## src/rtl/switch_control_pkg.sv

```systemverilog
// Shared constants and types for the router switch controller.
// Holds port indices, default sizes and the arbitration FSM encoding.
package switch_control_pkg;

    localparam int NPORT_DEF    = 5;
    localparam int TAM_FLIT_DEF = 16;
    localparam int IDX_W        = 3;

    localparam logic [IDX_W-1:0] EAST  = 3'd0;
    localparam logic [IDX_W-1:0] WEST  = 3'd1;
    localparam logic [IDX_W-1:0] NORTH = 3'd2;
    localparam logic [IDX_W-1:0] SOUTH = 3'd3;
    localparam logic [IDX_W-1:0] LOCAL = 3'd4;

    typedef enum logic [1:0] {
        S_IDLE  = 2'd0,
        S_ARB   = 2'd1,
        S_ROUTE = 2'd2,
        S_GRANT = 2'd3
    } state_e;

endpackage

```

## src/rtl/switch_control_xy_route_calc.sv

```systemverilog
// XY routing decision: resolve X first, then Y, else deliver locally.
// Ports: target (header X/Y), address (router X/Y), port (output index).
module xy_route_calc
    import switch_control_pkg::*;
(
    input  logic [7:0]       target,
    input  logic [7:0]       address,
    output logic [IDX_W-1:0] port
);

    logic [3:0] tx, ty, lx, ly;

    assign tx = target[7:4];
    assign ty = target[3:0];
    assign lx = address[7:4];
    assign ly = address[3:0];

    always_comb begin
        port = LOCAL;
        unique case (1'b1)
            (tx > lx):               port = EAST;
            (tx < lx):               port = WEST;
            (tx == lx && ty > ly):   port = NORTH;
            (tx == lx && ty < ly):   port = SOUTH;
            default:                 port = LOCAL;
        endcase
    end

endmodule

```

## src/rtl/switch_control.sv

```systemverilog
// Router switch controller: arbitrates header requests, routes XY, allocates outputs.
// Ports: clock, reset (async low); h/data_in/sender/address in; ack_h/mux_in/mux_out/free out.
module switch_control
    import switch_control_pkg::*;
#(
    parameter int NPORT    = NPORT_DEF,
    parameter int TAM_FLIT = TAM_FLIT_DEF
) (
    input  logic                      clock,
    input  logic                      reset,
    input  logic [NPORT-1:0]          h,
    input  logic [NPORT*TAM_FLIT-1:0] data_in,
    input  logic [NPORT-1:0]          sender,
    input  logic [7:0]                address,
    output logic [NPORT-1:0]          ack_h,
    output logic [NPORT*IDX_W-1:0]    mux_in,
    output logic [NPORT*IDX_W-1:0]    mux_out,
    output logic [NPORT-1:0]          free
);

    // Assert asynchronously, release on the second clock edge.
    logic rst_meta_q, rst_sync_q, rst_n;

    always_ff @(posedge clock or negedge reset) begin
        if (!reset) begin
            rst_meta_q <= 1'b0;
            rst_sync_q <= 1'b0;
        end else begin
            rst_meta_q <= 1'b1;
            rst_sync_q <= rst_meta_q;
        end
    end

    assign rst_n = rst_sync_q;

    state_e state_q, state_d;

    logic [NPORT-1:0]       ack_q, ack_d;
    logic [NPORT-1:0]       free_q, free_d;
    logic [NPORT-1:0]       blocked_q, blocked_d;
    logic [NPORT*IDX_W-1:0] mux_in_q, mux_in_d;
    logic [NPORT*IDX_W-1:0] mux_out_q, mux_out_d;
    logic [IDX_W-1:0]       sel_q, sel_d;
    logic [IDX_W-1:0]       dest_q, dest_d;
    logic [7:0]             hdr_q, hdr_d;

    logic [NPORT-1:0] req;
    logic [NPORT-1:0] rel;
    logic [IDX_W-1:0] pick;
    logic [7:0]       hdr_pick;
    logic [IDX_W-1:0] route_port;

    // Only the target byte of each header is consumed.
    logic unused_hdr;
    assign unused_hdr = ^data_in;

    assign req = h & ~blocked_q;

    // Lowest index wins: scan downward so the last hit is the smallest.
    always_comb begin
        pick     = '0;
        hdr_pick = '0;
        for (int i = NPORT - 1; i >= 0; i--) begin
            if (req[i]) begin
                pick     = IDX_W'(i);
                hdr_pick = data_in[i*TAM_FLIT +: 8];
            end
        end
    end

    // An allocated output frees itself once its source stops sending.
    always_comb begin
        rel = '0;
        for (int o = 0; o < NPORT; o++) begin
            rel[o] = !free_q[o] && !sender[mux_in_q[o*IDX_W +: IDX_W]];
        end
    end

    xy_route_calc u_xy (
        .target  (hdr_q),
        .address (address),
        .port    (route_port)
    );

    always_ff @(posedge clock or negedge rst_n) begin
        if (!rst_n) begin
            state_q <= S_IDLE;
        end else begin
            state_q <= state_d;
        end
    end

    always_comb begin
        state_d = state_q;
        unique case (state_q)
            S_IDLE:  if (|req) state_d = S_ARB;
            S_ARB:   state_d = S_ROUTE;
            S_ROUTE: state_d = S_GRANT;
            S_GRANT: state_d = S_IDLE;
            default: state_d = S_IDLE;
        endcase
    end

    // Grant looks at the pre-release free bit; a same-cycle release
    // still lands and wipes the blocked mask it would have set.
    always_comb begin
        ack_d     = '0;
        free_d    = free_q | rel;
        blocked_d = blocked_q;
        mux_in_d  = mux_in_q;
        mux_out_d = mux_out_q;
        sel_d     = sel_q;
        dest_d    = dest_q;
        hdr_d     = hdr_q;
        unique case (state_q)
            S_ARB: begin
                sel_d = pick;
                hdr_d = hdr_pick;
            end
            S_ROUTE: begin
                dest_d = route_port;
            end
            S_GRANT: begin
                if (free_q[dest_q]) begin
                    free_d[dest_q]                  = 1'b0;
                    mux_in_d[dest_q*IDX_W +: IDX_W] = sel_q;
                    mux_out_d[sel_q*IDX_W +: IDX_W] = dest_q;
                    ack_d[sel_q]                    = 1'b1;
                end else begin
                    blocked_d[sel_q] = 1'b1;
                end
            end
            default: begin
            end
        endcase
        if (|rel) blocked_d = '0;
    end

    always_ff @(posedge clock or negedge rst_n) begin
        if (!rst_n) begin
            ack_q     <= '0;
            free_q    <= '1;
            blocked_q <= '0;
            mux_in_q  <= '0;
            mux_out_q <= '0;
            sel_q     <= '0;
            dest_q    <= '0;
            hdr_q     <= '0;
        end else begin
            ack_q     <= ack_d;
            free_q    <= free_d;
            blocked_q <= blocked_d;
            mux_in_q  <= mux_in_d;
            mux_out_q <= mux_out_d;
            sel_q     <= sel_d;
            dest_q    <= dest_d;
            hdr_q     <= hdr_d;
        end
    end

    assign ack_h   = ack_q;
    assign free    = free_q;
    assign mux_in  = mux_in_q;
    assign mux_out = mux_out_q;

endmodule

```

## config.mk

```make
export PLATFORM = asap7
export DESIGN_NAME = switch_control
export DESIGN_NICKNAME = d
export VERILOG_FILES = /design/src/rtl/switch_control_pkg.sv /design/src/rtl/switch_control_xy_route_calc.sv /design/src/rtl/switch_control.sv
export SDC_FILE = /design/constraint.sdc
export NUM_CORES = 1
export LEC_CHECK = 0
export BUFFER_PORTS_ARGS = -buffer_cell BUFx2_ASAP7_75t_R
export CORE_MARGIN = 1
export CORE_UTILIZATION = 25
export CORNER = BC
export DETAILED_ROUTE_END_ITERATION = 8
export GPL_ROUTABILITY_DRIVEN = 0
export SYNTH_ARGS = -nofsm -noshare
export SYNTH_HDL_FRONTEND = slang
export SYNTH_SLANG_ARGS = --single-unit
export TNS_END_PERCENT = 20
```

## constraint.sdc

```tcl
# times in ps, capacitances in fF
create_clock -name clock -period 455 [get_ports clock]
set_input_delay 91 -clock clock [delete_from_list [all_inputs] [get_ports clock]]
set_output_delay 91 -clock clock [all_outputs]
set_load 2 [all_outputs]
```

* After elaboration in Yosys (flattened, before gate mapping)
Cells that the tools add are included.
** Word-level totals
- Bits in read-only memories :: 0
- RAM bits :: 0
- Memories :: 0
- Flip-flop bits (word level) :: 63
- Input bits :: 100
- Bits in latches :: 0
- Output and inout bits :: 40
- Logic and storage cells :: 107
** Cells by class
- Shift operators :: 4
- Bitwise logic cells :: 6
- Div/mod/pow operators :: 0
- Equal/unequal tests :: 6
- $mul :: 2
- Muxes and demuxes :: 38
- Magnitude comparators :: 13
- Add/sub/neg operators :: 2
- Reductions and logical operators :: 25
** Operator list (number)
- 5-bit negator with 34-bit output :: 2
- 3-bit by 34-bit variable shift with 15-bit output, first input constant :: 2
- 3-bit by 34-bit variable part select with 15-bit output :: 2
- 8-bit 2-to-1 mux :: 5
- 5-bit 2-to-1 mux :: 7
- 15-bit bitwise mux :: 2
- 3-bit by 4-bit < comparator with 1-bit output, second input constant :: 7
- 1-bit binary-select mux with 3-bit select :: 6
- 3-bit 2-to-1 mux :: 5
- 3-bit one-hot mux with 4 select lines :: 1
- 5-bit bitwise AND :: 2
- 1-bit zero test :: 10
- 3-bit by 2-bit multiplier with 5-bit output, second input constant :: 2
- 5-bit NOT :: 2
- 5-bit OR :: 2
- 5-bit OR reduction :: 2
- 1-bit logical AND :: 9
- 4-bit > comparator :: 2
- 4-bit < comparator :: 2
- 1-bit 2-to-1 mux :: 8
- 2-bit one-hot mux with 4 select lines :: 1
- 1-bit demux with 3-bit select :: 2
- 3-bit by 1-bit >= comparator with 1-bit output, second input constant :: 2
- 2-bit equality test, second input constant :: 2
- 8 further kinds :: 9

* Logic depth before layout (Yosys ltp)
Gate-level depths: netlist (run 1).
- Depth in word-level cells :: 8
- Gate-level depth with buffers :: 8
- Depth with buffers taken out :: 6

* Modules after synthesis
Synthesis (run 1) repeated with hierarchy kept, for this count alone.
** Second synthesis, totals
- Cell total of the unflattened synthesis :: 401
- Area, all modules :: 54.762 um^2
** By module, submodules not included
- switch_control :: cells an instance 366, area an instance 51.045 um^2, times used 1
- xy_route_calc :: cells an instance 35, area an instance 3.718 um^2, times used 1

* Worst setup path after synthesis (run 1)
OpenSTA, ideal clock, no wires.
- Kind :: input to register
- From :: input port h[2]
- To :: register hdr_q[0]
- Path slack :: 219.8 ps
- Stages on the path :: 6
- Data arrival time :: 229.3 ps
- Cells stage by stage :: AND2x2 > AO21x1 > NOR2x1 > AO222x2 > AO21x1 > AO222x2
** On the way
- Word-level cells in the longest chain between the ends :: 4
** RTL lines
- start, declared :: RTL line switch_control.sv:11 : input logic [NPORT-1:0] h,
- 5-bit bitwise AND :: RTL line switch_control.sv:57 : assign req = h & ~blocked_q;
- 8-bit 2-to-1 mux (3 in a row) :: RTL line switch_control.sv:64 : if (req[i]) begin
- end signal, assigned :: RTL line switch_control.sv:157 : hdr_q <= hdr_d;
- end, declared :: RTL line switch_control.sv:45 : logic [7:0] hdr_q, hdr_d;
Every way passes these cells.
A chain may end at the register's enable or synchronous reset.

* Worst setup path after layout (run 1)
- From :: register dest_q[0]
- To :: register mux_out_q[6], in the netlist mux_out[6]
** On the way
- Word-level cells in the longest chain between the ends :: 3
- Elaborated cells between the ends (all ways) :: 5
- Classes of those cells :: shift: 1; mux: 3; reduce/logical: 1
** RTL lines
- start, declared :: RTL line switch_control.sv:44 : logic [IDX_W-1:0] dest_q, dest_d;
- start signal, assigned :: RTL line switch_control.sv:156 : dest_q <= dest_d;
- 1-bit binary-select mux with 3-bit select :: RTL line switch_control.sv:124 : if (free_q[dest_q]) begin
- 1-bit 2-to-1 mux (not written as such) :: RTL line switch_control.sv:124
- 2-bit AND reduction (no source line)
- end signal, assigned :: RTL line switch_control.sv:154 : mux_out_q <= mux_out_d;
- end, declared :: RTL line switch_control.sv:42 : logic [NPORT*IDX_W-1:0] mux_out_q, mux_out_d;
Parallel ways exist; a longest one is shown, timed or not. The select of a mux whose other input is x is not followed.

==> results of run 1 <==
cells by family (layout without fill, tap and decap cells):
kind of cell    after synthesis  after routing  synth area share
other cells                   1             64          0.000848
fa+ha+maj                     5              5            0.0127
xor+xnor                      6              6            0.0186
compound gates               97             97             0.222
buf+inv                      73            177            0.0721
simple gates                121            121             0.211
flops                        63             63             0.463
layer usage:
layer,global-route usage,routed length [um],vias up
M4,0.0303,155,54
M7,0,0,-
M2,0.126,474,2175
M1,-,-,1544
M6,0,0,0
M3,0.109,578,261
M5,0.0196,51,0
cell type report:
type	count	area (um2)
flip-flops and latches	63	23.9
inverters	64	2.84
fillers	977	136
multi-input cells	229	24.0
well taps	104	3.03
clock inverters	3	0.233
tie cells	64	2.80
clock buffers	11	1.27
repair buffers	99	7.22
power groups by stage:
stage          clock network, mW  registers, mW  logic, mW
4_1_cts                    0.147          0.387      0.583
3_5_place_dp                   0          0.392      0.581
6_report                   0.144          0.387      0.579
2_1_floorplan                  0          0.367      0.498
5_1_grt                    0.154          0.393      0.609
3_3_place_gp                   0          0.389      0.575
metrics by stage:
stage                     std cells  worst slack, ps  utilization
after detailed placement        623              184        0.317
after global routing            637              173        0.325
after CTS                       637              182        0.325
after global placement          623              188        0.317
after floorplan                 429              220            -
final                           637              179        0.325
cells in the final DEF, fill, tap and decap left out, drive strengths merged, types with 15 or more instances in the layout:
cell         n
TIEHI       64
DFFASRHQN   63
OA21        34
NOR2        16
AO222       16
AND2        15
INV         67
AND3        21
BUF        110
NAND2       19
OR3         32
AO21        19
flip-flops by register name, indices dropped and copies added, names as in the netlist:
| register | flops |
|---|---|
| dest_q | 3 |
| mux_out | 15 |
| free | 5 |
| ack_h | 5 |
| rst_n | 1 |
| hdr_q | 8 |
| state_q | 2 |
| sel_q | 3 |
| blocked_q | 5 |
| rst_meta_q | 1 |
| mux_in | 15 |
worst max path at each step:
stage | slack, ps | cells past startpoint | endpoint
finish | 179 | 6 | mux_out[6]$_DFFE_PN0P_
detailed placement | 184 | 6 | mux_in[13]$_DFFE_PN0P_
CTS | 182 | 6 | mux_in[13]$_DFFE_PN0P_
global placement | 188 | 6 | mux_in[14]$_DFFE_PN0P_
global route | 173 | 6 | mux_out[6]$_DFFE_PN0P_
floorplan | 220 | 6 | hdr_q[0]$_DFFE_PN0P_
critical path: cells and delay by family (launching register included):
family,cells,cell delay [ps]
AO/OA/AOI/OAI,2,86
buffers and inverters,1,22
flip-flops,1,69
AND/OR/NAND/NOR,3,85
==> results_dict.tcl, run 1 <==
set metrics [dict create \
    power.density_mw_per_mm2 17000 \
    cp_max_fo 25 \
    coreArea_um2 201 \
    max_freq_mhz 3620 \
    synth_common_cells "63 x DFFASRHQNx1, 63 x INVx1, 34 x OA21x2, 31 x OR3x1, 21 x AND3x1" \
    drc 0 \
    synth_area_leaders "DFFASRHQNx1 46%, OA21x2 6.7%, AO222x2 5.4%" \
    gr-total-overflow 0 \
    final_antenna_net_count 0 \
    synthFlopType "DFFASRHQNx1" \
    startpoint_type "flip-flop" \
    h-tree-depth 3 \
    vias 4034 \
    arrival_ps 318 \
    r2r_slack_ps 179 \
    postPlaceCellArea_um2 63.7 \
    root_buffer "BUFx4" \
    holdCritStartpoint "rst_meta_q$_DFF_PN0_" \
    ys_seq_elements 63 \
    cts_resized 0 \
    worstSetupPathType "flip-flop to flip-flop" \
    insertedDiodeCount 0 \
    whs_ps 32.1 \
    synthCells 366 \
    worstReg2RegEnd "mux_out[6]$_DFFE_PN0P_" \
    clock_latency_ps 47 \
    grt_max_degree 62 \
    yosys_warnings 1 \
    final_area_um2 65.2 \
    io_buffers 99 \
    final_nets 630 \
    drtIter0Drc 124 \
    synth-async-reset-ratio 1.00 \
    critical_path.startpoint "dest_q[0]$_DFFE_PN0P_" \
    combinationalPowerShare 0.521 \
    r2r-start "dest_q[0]$_DFFE_PN0P_" \
    holdBufCountCts 0 \
    required_ps 497 \
    endpoint_kind "flip-flop" \
    postCtsSetupRepairBufs 0 \
    grt_pass1_wl_um 1950 \
    clkTransAtPathRegs_ps 15 \
    drt-wirelength-per-cell_um 1.98 \
    area_growth_pct 26.4 \
    swShare 0.407 \
    leakage_nw 31.6 \
    p_switching_mw 0.451 \
    clockPowerShare 0.130 \
    intPower_mw 0.659 \
    rows 52 \
    synth_area_leader_cell "DFFASRHQNx1" \
    dr.pass1.iters 3 \
    hp-class "flip-flop to flip-flop" \
    routed_via_density 6.33 \
    peakVddDrop_v 0.00298 \
    ios 140 \
    hold_viol_final 0 \
    grt_pass1_vias 3976 \
    power_frac_seq 0.349 \
    hpwl_um 996 \
    synth.distinct_cells 31 \
    setup_viol 0 \
    drive_gt1_frac 0.386 \
    final-max-slew-violation-count 0 \
    finalCritPeriodShare 0.607 \
    clk_path_buf_depth 2 \
    cp_cell_sequence "INVx3, AND4x1, OR3x2, OAI21x1, NOR2x1, OA21x2" \
    slew_headroom 0.338 \
    cp_slowest_cell "DFFASRHQNx1" \
    cts_made_buffers 9 \
    routed_wl_um 1260 \
    reg2reg_depth 6 \
    cts_tree "built" \
    maxCapViolCount 0 \
    start_util 0.257 \
    rsz0062_at_grt "no" \
    status "finished, final reports clean" \
    grt_usage 0.0579 \
    hold_depth 1 \
    slowest_delay_ps 69 \
    skew_ps 3.56 \
    ys_seq_area_frac 0.463 \
    layout_min_cycle_time_ps 276 \
    dieArea_um2 268 \
    cts_sinks 63 \
    yosys.area.top_type_share 0.463 \
    netlist_area_um2 51.6 \
    synth_area_per_cell_um2 0.141 \
    worst_pin_slew_ps 212 \
    die_h_um 16.4 \
    hold_end "rst_n$_DFF_PN0_" \
    die_x_um 16.4 \
    p_total_mw 1.11 \
    finalSetupTns_ps 0 \
]
Note: power is estimated with default switching activity, not from simulation.
==> run 2: changes to the inputs <==
==> constraint.sdc (replaced) <==
# times in ps, capacitances in fF
create_clock -name clock -period 240 [get_ports clock]
set_input_delay 48 -clock clock [delete_from_list [all_inputs] [get_ports clock]]
set_output_delay 48 -clock clock [all_outputs]
set_load 2 [all_outputs]
==> run 2 against run 1 <==
Sequential power is 87% higher; via count is 3.2% higher; global-route usage is 0.12 points higher; critical path depth is 1 higher; design area is 1.5% higher; wire length is 1.9% higher; non-clock buffer count is 8 higher; clock skew is 0.35 ps lower; core utilization is 0.50 points higher.
==> results_dict.tcl, run 2 (synthesis gave the netlist of run 1 again) <==
set metrics [dict create \
    status "finished, final reports clean" \
    hold_viol_final 0 \
    dieArea_um2 268 \
    r2r_slack_ps 25 \
    fillers 984 \
    whs_ps 2.87 \
    required_ps 272 \
    drtIter0Drc 88 \
    slew_headroom 0.601 \
    grt_max_degree 36 \
    coreArea_um2 201 \
    cp_cell_sequence "INVx1, AND4x1, OR3x2, OAI21x1, BUFx6f, NOR2x1, OA21x2" \
    cts_resized 0 \
    final_area_um2 66.2 \
    slowest_delay_ps 50 \
    final_nets 638 \
    power.density_mw_per_mm2 32500 \
    drt-wirelength-per-cell_um 1.98 \
    crit_buf_inv 2 \
    crit_family "simple AND/OR/NAND/NOR gates" \
    vias 4165 \
    grt_pass1_vias 4029 \
    clk_path_buf_depth 2 \
    io_buffers 99 \
    clock_latency_ps 47 \
    setup_viol 0 \
    rsz0062_at_grt "no" \
    worst_pin_slew_ps 128 \
    final_cells 647 \
    finalCritPeriodShare 0.895 \
    dp_cells 630 \
    worstSetupPathType "flip-flop to flip-flop" \
    worstReg2RegEnd "mux_out[0]$_DFFE_PN0P_" \
    rows 52 \
    cts_made_buffers 9 \
    crit_path_end "mux_out[0]$_DFFE_PN0P_" \
    finalSetupTns_ps 0 \
    post-place-ws_ps 22.9 \
    routed_via_density 6.44 \
    critical_path.startpoint "dest_q[1]$_DFFE_PN0P_" \
    insertedDiodeCount 0 \
    h-tree-depth 3 \
    gr-total-overflow 0 \
    layout_min_cycle_time_ps 215 \
    postPlaceCellArea_um2 64.5 \
    maxCapViolCount 0 \
    startpoint_type "flip-flop" \
    ios 140 \
    cp.depth 7 \
    drc 0 \
    area_growth_pct 28.4 \
    final_antenna_net_count 0 \
    start_util 0.257 \
    grt_pass1_wl_um 2000 \
    dr.pass1.iters 3 \
    max_freq_mhz 4650 \
    r2r-start "dest_q[1]$_DFFE_PN0P_" \
    endpoint_kind "flip-flop" \
    mostFrequentLayoutCell "BUFx2" \
    cp_max_fo 20 \
    reg2reg_depth 7 \
    final-max-slew-violation-count 0 \
    routed_wl_um 1280 \
    hp-class "primary input to asynchronous set/reset pin" \
    final_cell_mix "103 x BUFx2, 64 x TIEHIx1, 63 x DFFASRHQNx1" \
    peakVddDrop_v 0.00646 \
    drive_gt1_frac 0.398 \
    clkTransAtPathRegs_ps 15 \
    die_h_um 16.4 \
    root_buffer "BUFx4" \
    die_x_um 16.4 \
    cts_sinks 63 \
    skew_ps 3.21 \
    grt_usage 0.0591 \
    cp_slowest_cell "DFFASRHQNx1" \
    cts_tree "built" \
    arrival_ps 247 \
    hpwl_um 1020 \
    layout_setup_ws_ps 25.1 \
    leakage_nw 32.5 \
]
-- run 2: cell types whose count changed in the layout (fill, tap and decap cells not counted), sizes merged --
cell  before  now
INV       67   66
BUF      110  121
-- run 2: final cells by class --
cell class	instances	area (um2)	area share
Tie cell	64	2.80	0.0423
Sequential cell	63	23.9	0.361
Timing Repair Buffer	107	8.02	0.121
Tap cell	104	3.03	0.0458
Clock buffer	14	1.55	0.0233
Inverter	64	2.84	0.0429
Clock inverter	2	0.160	0.00242
Multi-Input combinational cell	229	24.0	0.362
-- run 2: worst min path at each step --
stage                         start               to  slack [ps]  cells past startpoint
2_1_floorplan  rst_meta_q$_DFF_PN0_  rst_n$_DFF_PN0_          31                      1
3_3_place_gp   rst_meta_q$_DFF_PN0_  rst_n$_DFF_PN0_          32                      1
3_5_place_dp   rst_meta_q$_DFF_PN0_  rst_n$_DFF_PN0_          32                      1
4_1_cts                       reset  rst_n$_DFF_PN0_           2                      2
5_1_grt                       reset  rst_n$_DFF_PN0_         0.2                      2
6_report                      reset  rst_n$_DFF_PN0_           3                      2
-- run 2: through the flow --
step,util,power (mW)
global route,0.330,2.24
detailed placement,0.321,1.87
CTS,0.330,2.17
finish,0.330,2.16
floorplan,-,1.64
global placement,0.321,1.85
-- run 2: routing by layer --
layer  routed length [um]  track usage  part of all wire
M2                    489        0.132              0.38
M3                    597        0.113              0.47
M4                    145       0.0264              0.11
M5                     51       0.0196             0.040
M6                      0            0                 0
M7                      0            0                 0
-- run 2: timing repair --
action                                  in CTS  in global routing
setup buffers                                0                  0
endpoints found under the setup margin       0                  0
hold buffers                                 1                  0
hold endpoints to repair                     2                  0
-- run 2: power by group --
group / switching (mW) / internal, mW / leakage (nW)
Sequential: 0.146 / 0.577 / 7.09
Clock: 0.142 / 0.156 / 1.31
Combinational: 0.574 / 0.560 / 24.1
Total: 0.863 / 1.29 / 32.5
==> run 3: changes to the inputs <==
--- a/config.mk
+++ b/config.mk
@@ -11,6 +11,7 @@
 export CORNER = BC
 export DETAILED_ROUTE_END_ITERATION = 8
 export GPL_ROUTABILITY_DRIVEN = 0
+export PLACE_DENSITY = 0.5
 export SYNTH_ARGS = -nofsm -noshare
 export SYNTH_HDL_FRONTEND = slang
 export SYNTH_SLANG_ARGS = --single-unit
==> run 3 against run 2 <==
Clock-buffer cell count down 4; design area is 0.57% higher; critical path depth decreased by 1.
==> results_dict.tcl, run 3 (synthesis gave the netlist of run 1 again) <==
set metrics [dict create \
    status "finished, final reports clean" \
    peakVddDrop_v 0.00528 \
    clkTransAtPathRegs_ps 17 \
    drt-wirelength-per-cell_um 1.98 \
    coreArea_um2 201 \
    reg2reg_depth 6 \
    start_util 0.257 \
    startpoint_type "flip-flop" \
    postPlaceCellArea_um2 64.3 \
    finalSetupTns_ps 0 \
    clock_latency_ps 48 \
    final_antenna_net_count 0 \
    cp_max_fo 24 \
    cp.depth 6 \
    final-max-slew-violation-count 0 \
    gr-total-overflow 0 \
    cp_cell_sequence "AND2x2, OA211x2, OAI21x1, BUFx3, NOR2x1, OA21x2" \
    maxCapViolCount 0 \
    required_ps 284 \
    whs_ps 13.2 \
    skew_ps 3.12 \
    finalCritPeriodShare 0.895 \
    dr.pass1.iters 3 \
    rows 52 \
    layout_min_cycle_time_ps 215 \
    die_x_um 16.4 \
    leakage_nw 32.5 \
    cts_made_buffers 9 \
    clk_path_buf_depth 2 \
    worst_pin_slew_ps 97.9 \
    crit_buf_inv 1 \
    die_h_um 16.4 \
    dieArea_um2 268 \
    setup_viol 0 \
    vias 4160 \
    hp-class "primary input to asynchronous set/reset pin" \
    clockPowerShare 0.144 \
    hpwl_um 1010 \
    layout_setup_ws_ps 25.1 \
    cts_resized 0 \
    grt_pass1_vias 3920 \
    cp_slowest_cell "DFFASRHQNx1" \
    p_total_mw 2.15 \
    r2r_slack_ps 25 \
    drtIter0Drc 134 \
    endpoint_kind "flip-flop" \
    root_buffer "BUFx4" \
    hold_viol_final 0 \
    post-place-ws_ps 25.0 \
    worstSetupPathType "flip-flop to flip-flop" \
    insertedDiodeCount 0 \
    mostFrequentLayoutCell "BUFx2" \
    slew_headroom 0.694 \
    final_cell_mix "101 x BUFx2, 64 x TIEHIx1, 63 x DFFASRHQNx1" \
    swShare 0.411 \
    crit_family "compound AO/OA/AOI/OAI gates" \
    grt_max_degree 37 \
    worstReg2RegEnd "mux_out[8]$_DFFE_PN0P_" \
    final_nets 638 \
    routed_via_density 6.43 \
    critical_path.startpoint "dest_q[2]$_DFFE_PN0P_" \
    arrival_ps 258 \
    grt_usage 0.0592 \
    rsz0062_at_grt "no" \
    grt_pass1_wl_um 1980 \
    drive_gt1_frac 0.398 \
    io_buffers 99 \
    slowest_delay_ps 55 \
    crit_path_end "mux_out[8]$_DFFE_PN0P_" \
    ios 140 \
    power.density_mw_per_mm2 32300 \
    combinationalPowerShare 0.522 \
    cts_sinks 63 \
    max_freq_mhz 4650 \
    p_switching_mw 0.884 \
    intPower_mw 1.27 \
    h-tree-depth 3 \
    drc 0 \
    cts_tree "built" \
    area_growth_pct 29.1 \
    power_frac_seq 0.334 \
    postCtsSetupRepairBufs 0 \
    routed_wl_um 1280 \
    final_area_um2 66.6 \
    r2r-start "dest_q[2]$_DFFE_PN0P_" \
]
==> run 3: cell count changes in the layout (fill, tap and decap cells not counted) <==
cell,previous run,this run
BUFx2,103,101
INVx3,2,1
BUFx6f,2,1
BUFx8,1,0
INVx5,0,1
CKINVDCx5p33,0,2
INVx4,1,3
==> run 3: final cells by class <==
cell class / instances / area [um2]
sequential: 63 / 23.9
tie: 64 / 2.80
clock inverter: 6 / 1.01
inverter: 64 / 2.84
clock buffer: 10 / 1.15
fill: 1017 / 134
timing repair buffer: 107 / 7.95
tap: 104 / 3.03
multi-input combinational: 229 / 24.0
==> run 3: metrics by stage <==
step                      std cells  utilization
after detailed placement        629        0.320
after CTS                       647        0.332
after global routing            647        0.332
after global placement          629        0.320
final                           647        0.332
after floorplan                 429            -
==> run 3: timing repair <==
item | in CTS | in global routing
hold buffers | 2 | 0
hold endpoints to repair | 2 | 0
endpoints found under the setup margin | 0 | 0
==> run 3: worst min path at each step <==
stage / startpoint / to / slack [ps] / cells after the start
2_1_floorplan: rst_meta_q$_DFF_PN0_ / rst_n$_DFF_PN0_ / 31 / 1
3_3_place_gp: rst_meta_q$_DFF_PN0_ / rst_n$_DFF_PN0_ / 32 / 1
3_5_place_dp: rst_meta_q$_DFF_PN0_ / rst_n$_DFF_PN0_ / 32 / 1
4_1_cts: reset / rst_n$_DFF_PN0_ / 11 / 3
5_1_grt: reset / rst_n$_DFF_PN0_ / 9 / 3
6_report: reset / rst_n$_DFF_PN0_ / 13 / 3
==> run 3: routing by layer <==
metal / wire [um] / up-vias / GRT usage
M2: 509 / 2308 / 0.131
M5: 62 / 0 / 0.0233
M3: 593 / 225 / 0.111
M7: 0 / - / 0
M1: - / 1562 / -
M4: 117 / 65 / 0.0257
M6: 0 / 0 / 0
==> run 3: worst min-delay path: stages <==
cell	delay, ps
BUFx2	10
BUFx2	11
BUFx2	13
==> run 3: power groups by stage <==
stage          Combinational (mW)  Sequential (mW)  Clock (mW)
4_1_cts                      1.13            0.720       0.315
3_5_place_dp                 1.13            0.732           0
6_report                     1.12            0.719       0.310
5_1_grt                      1.18            0.732       0.328
3_3_place_gp                 1.12            0.729           0
2_1_floorplan               0.945            0.696           0
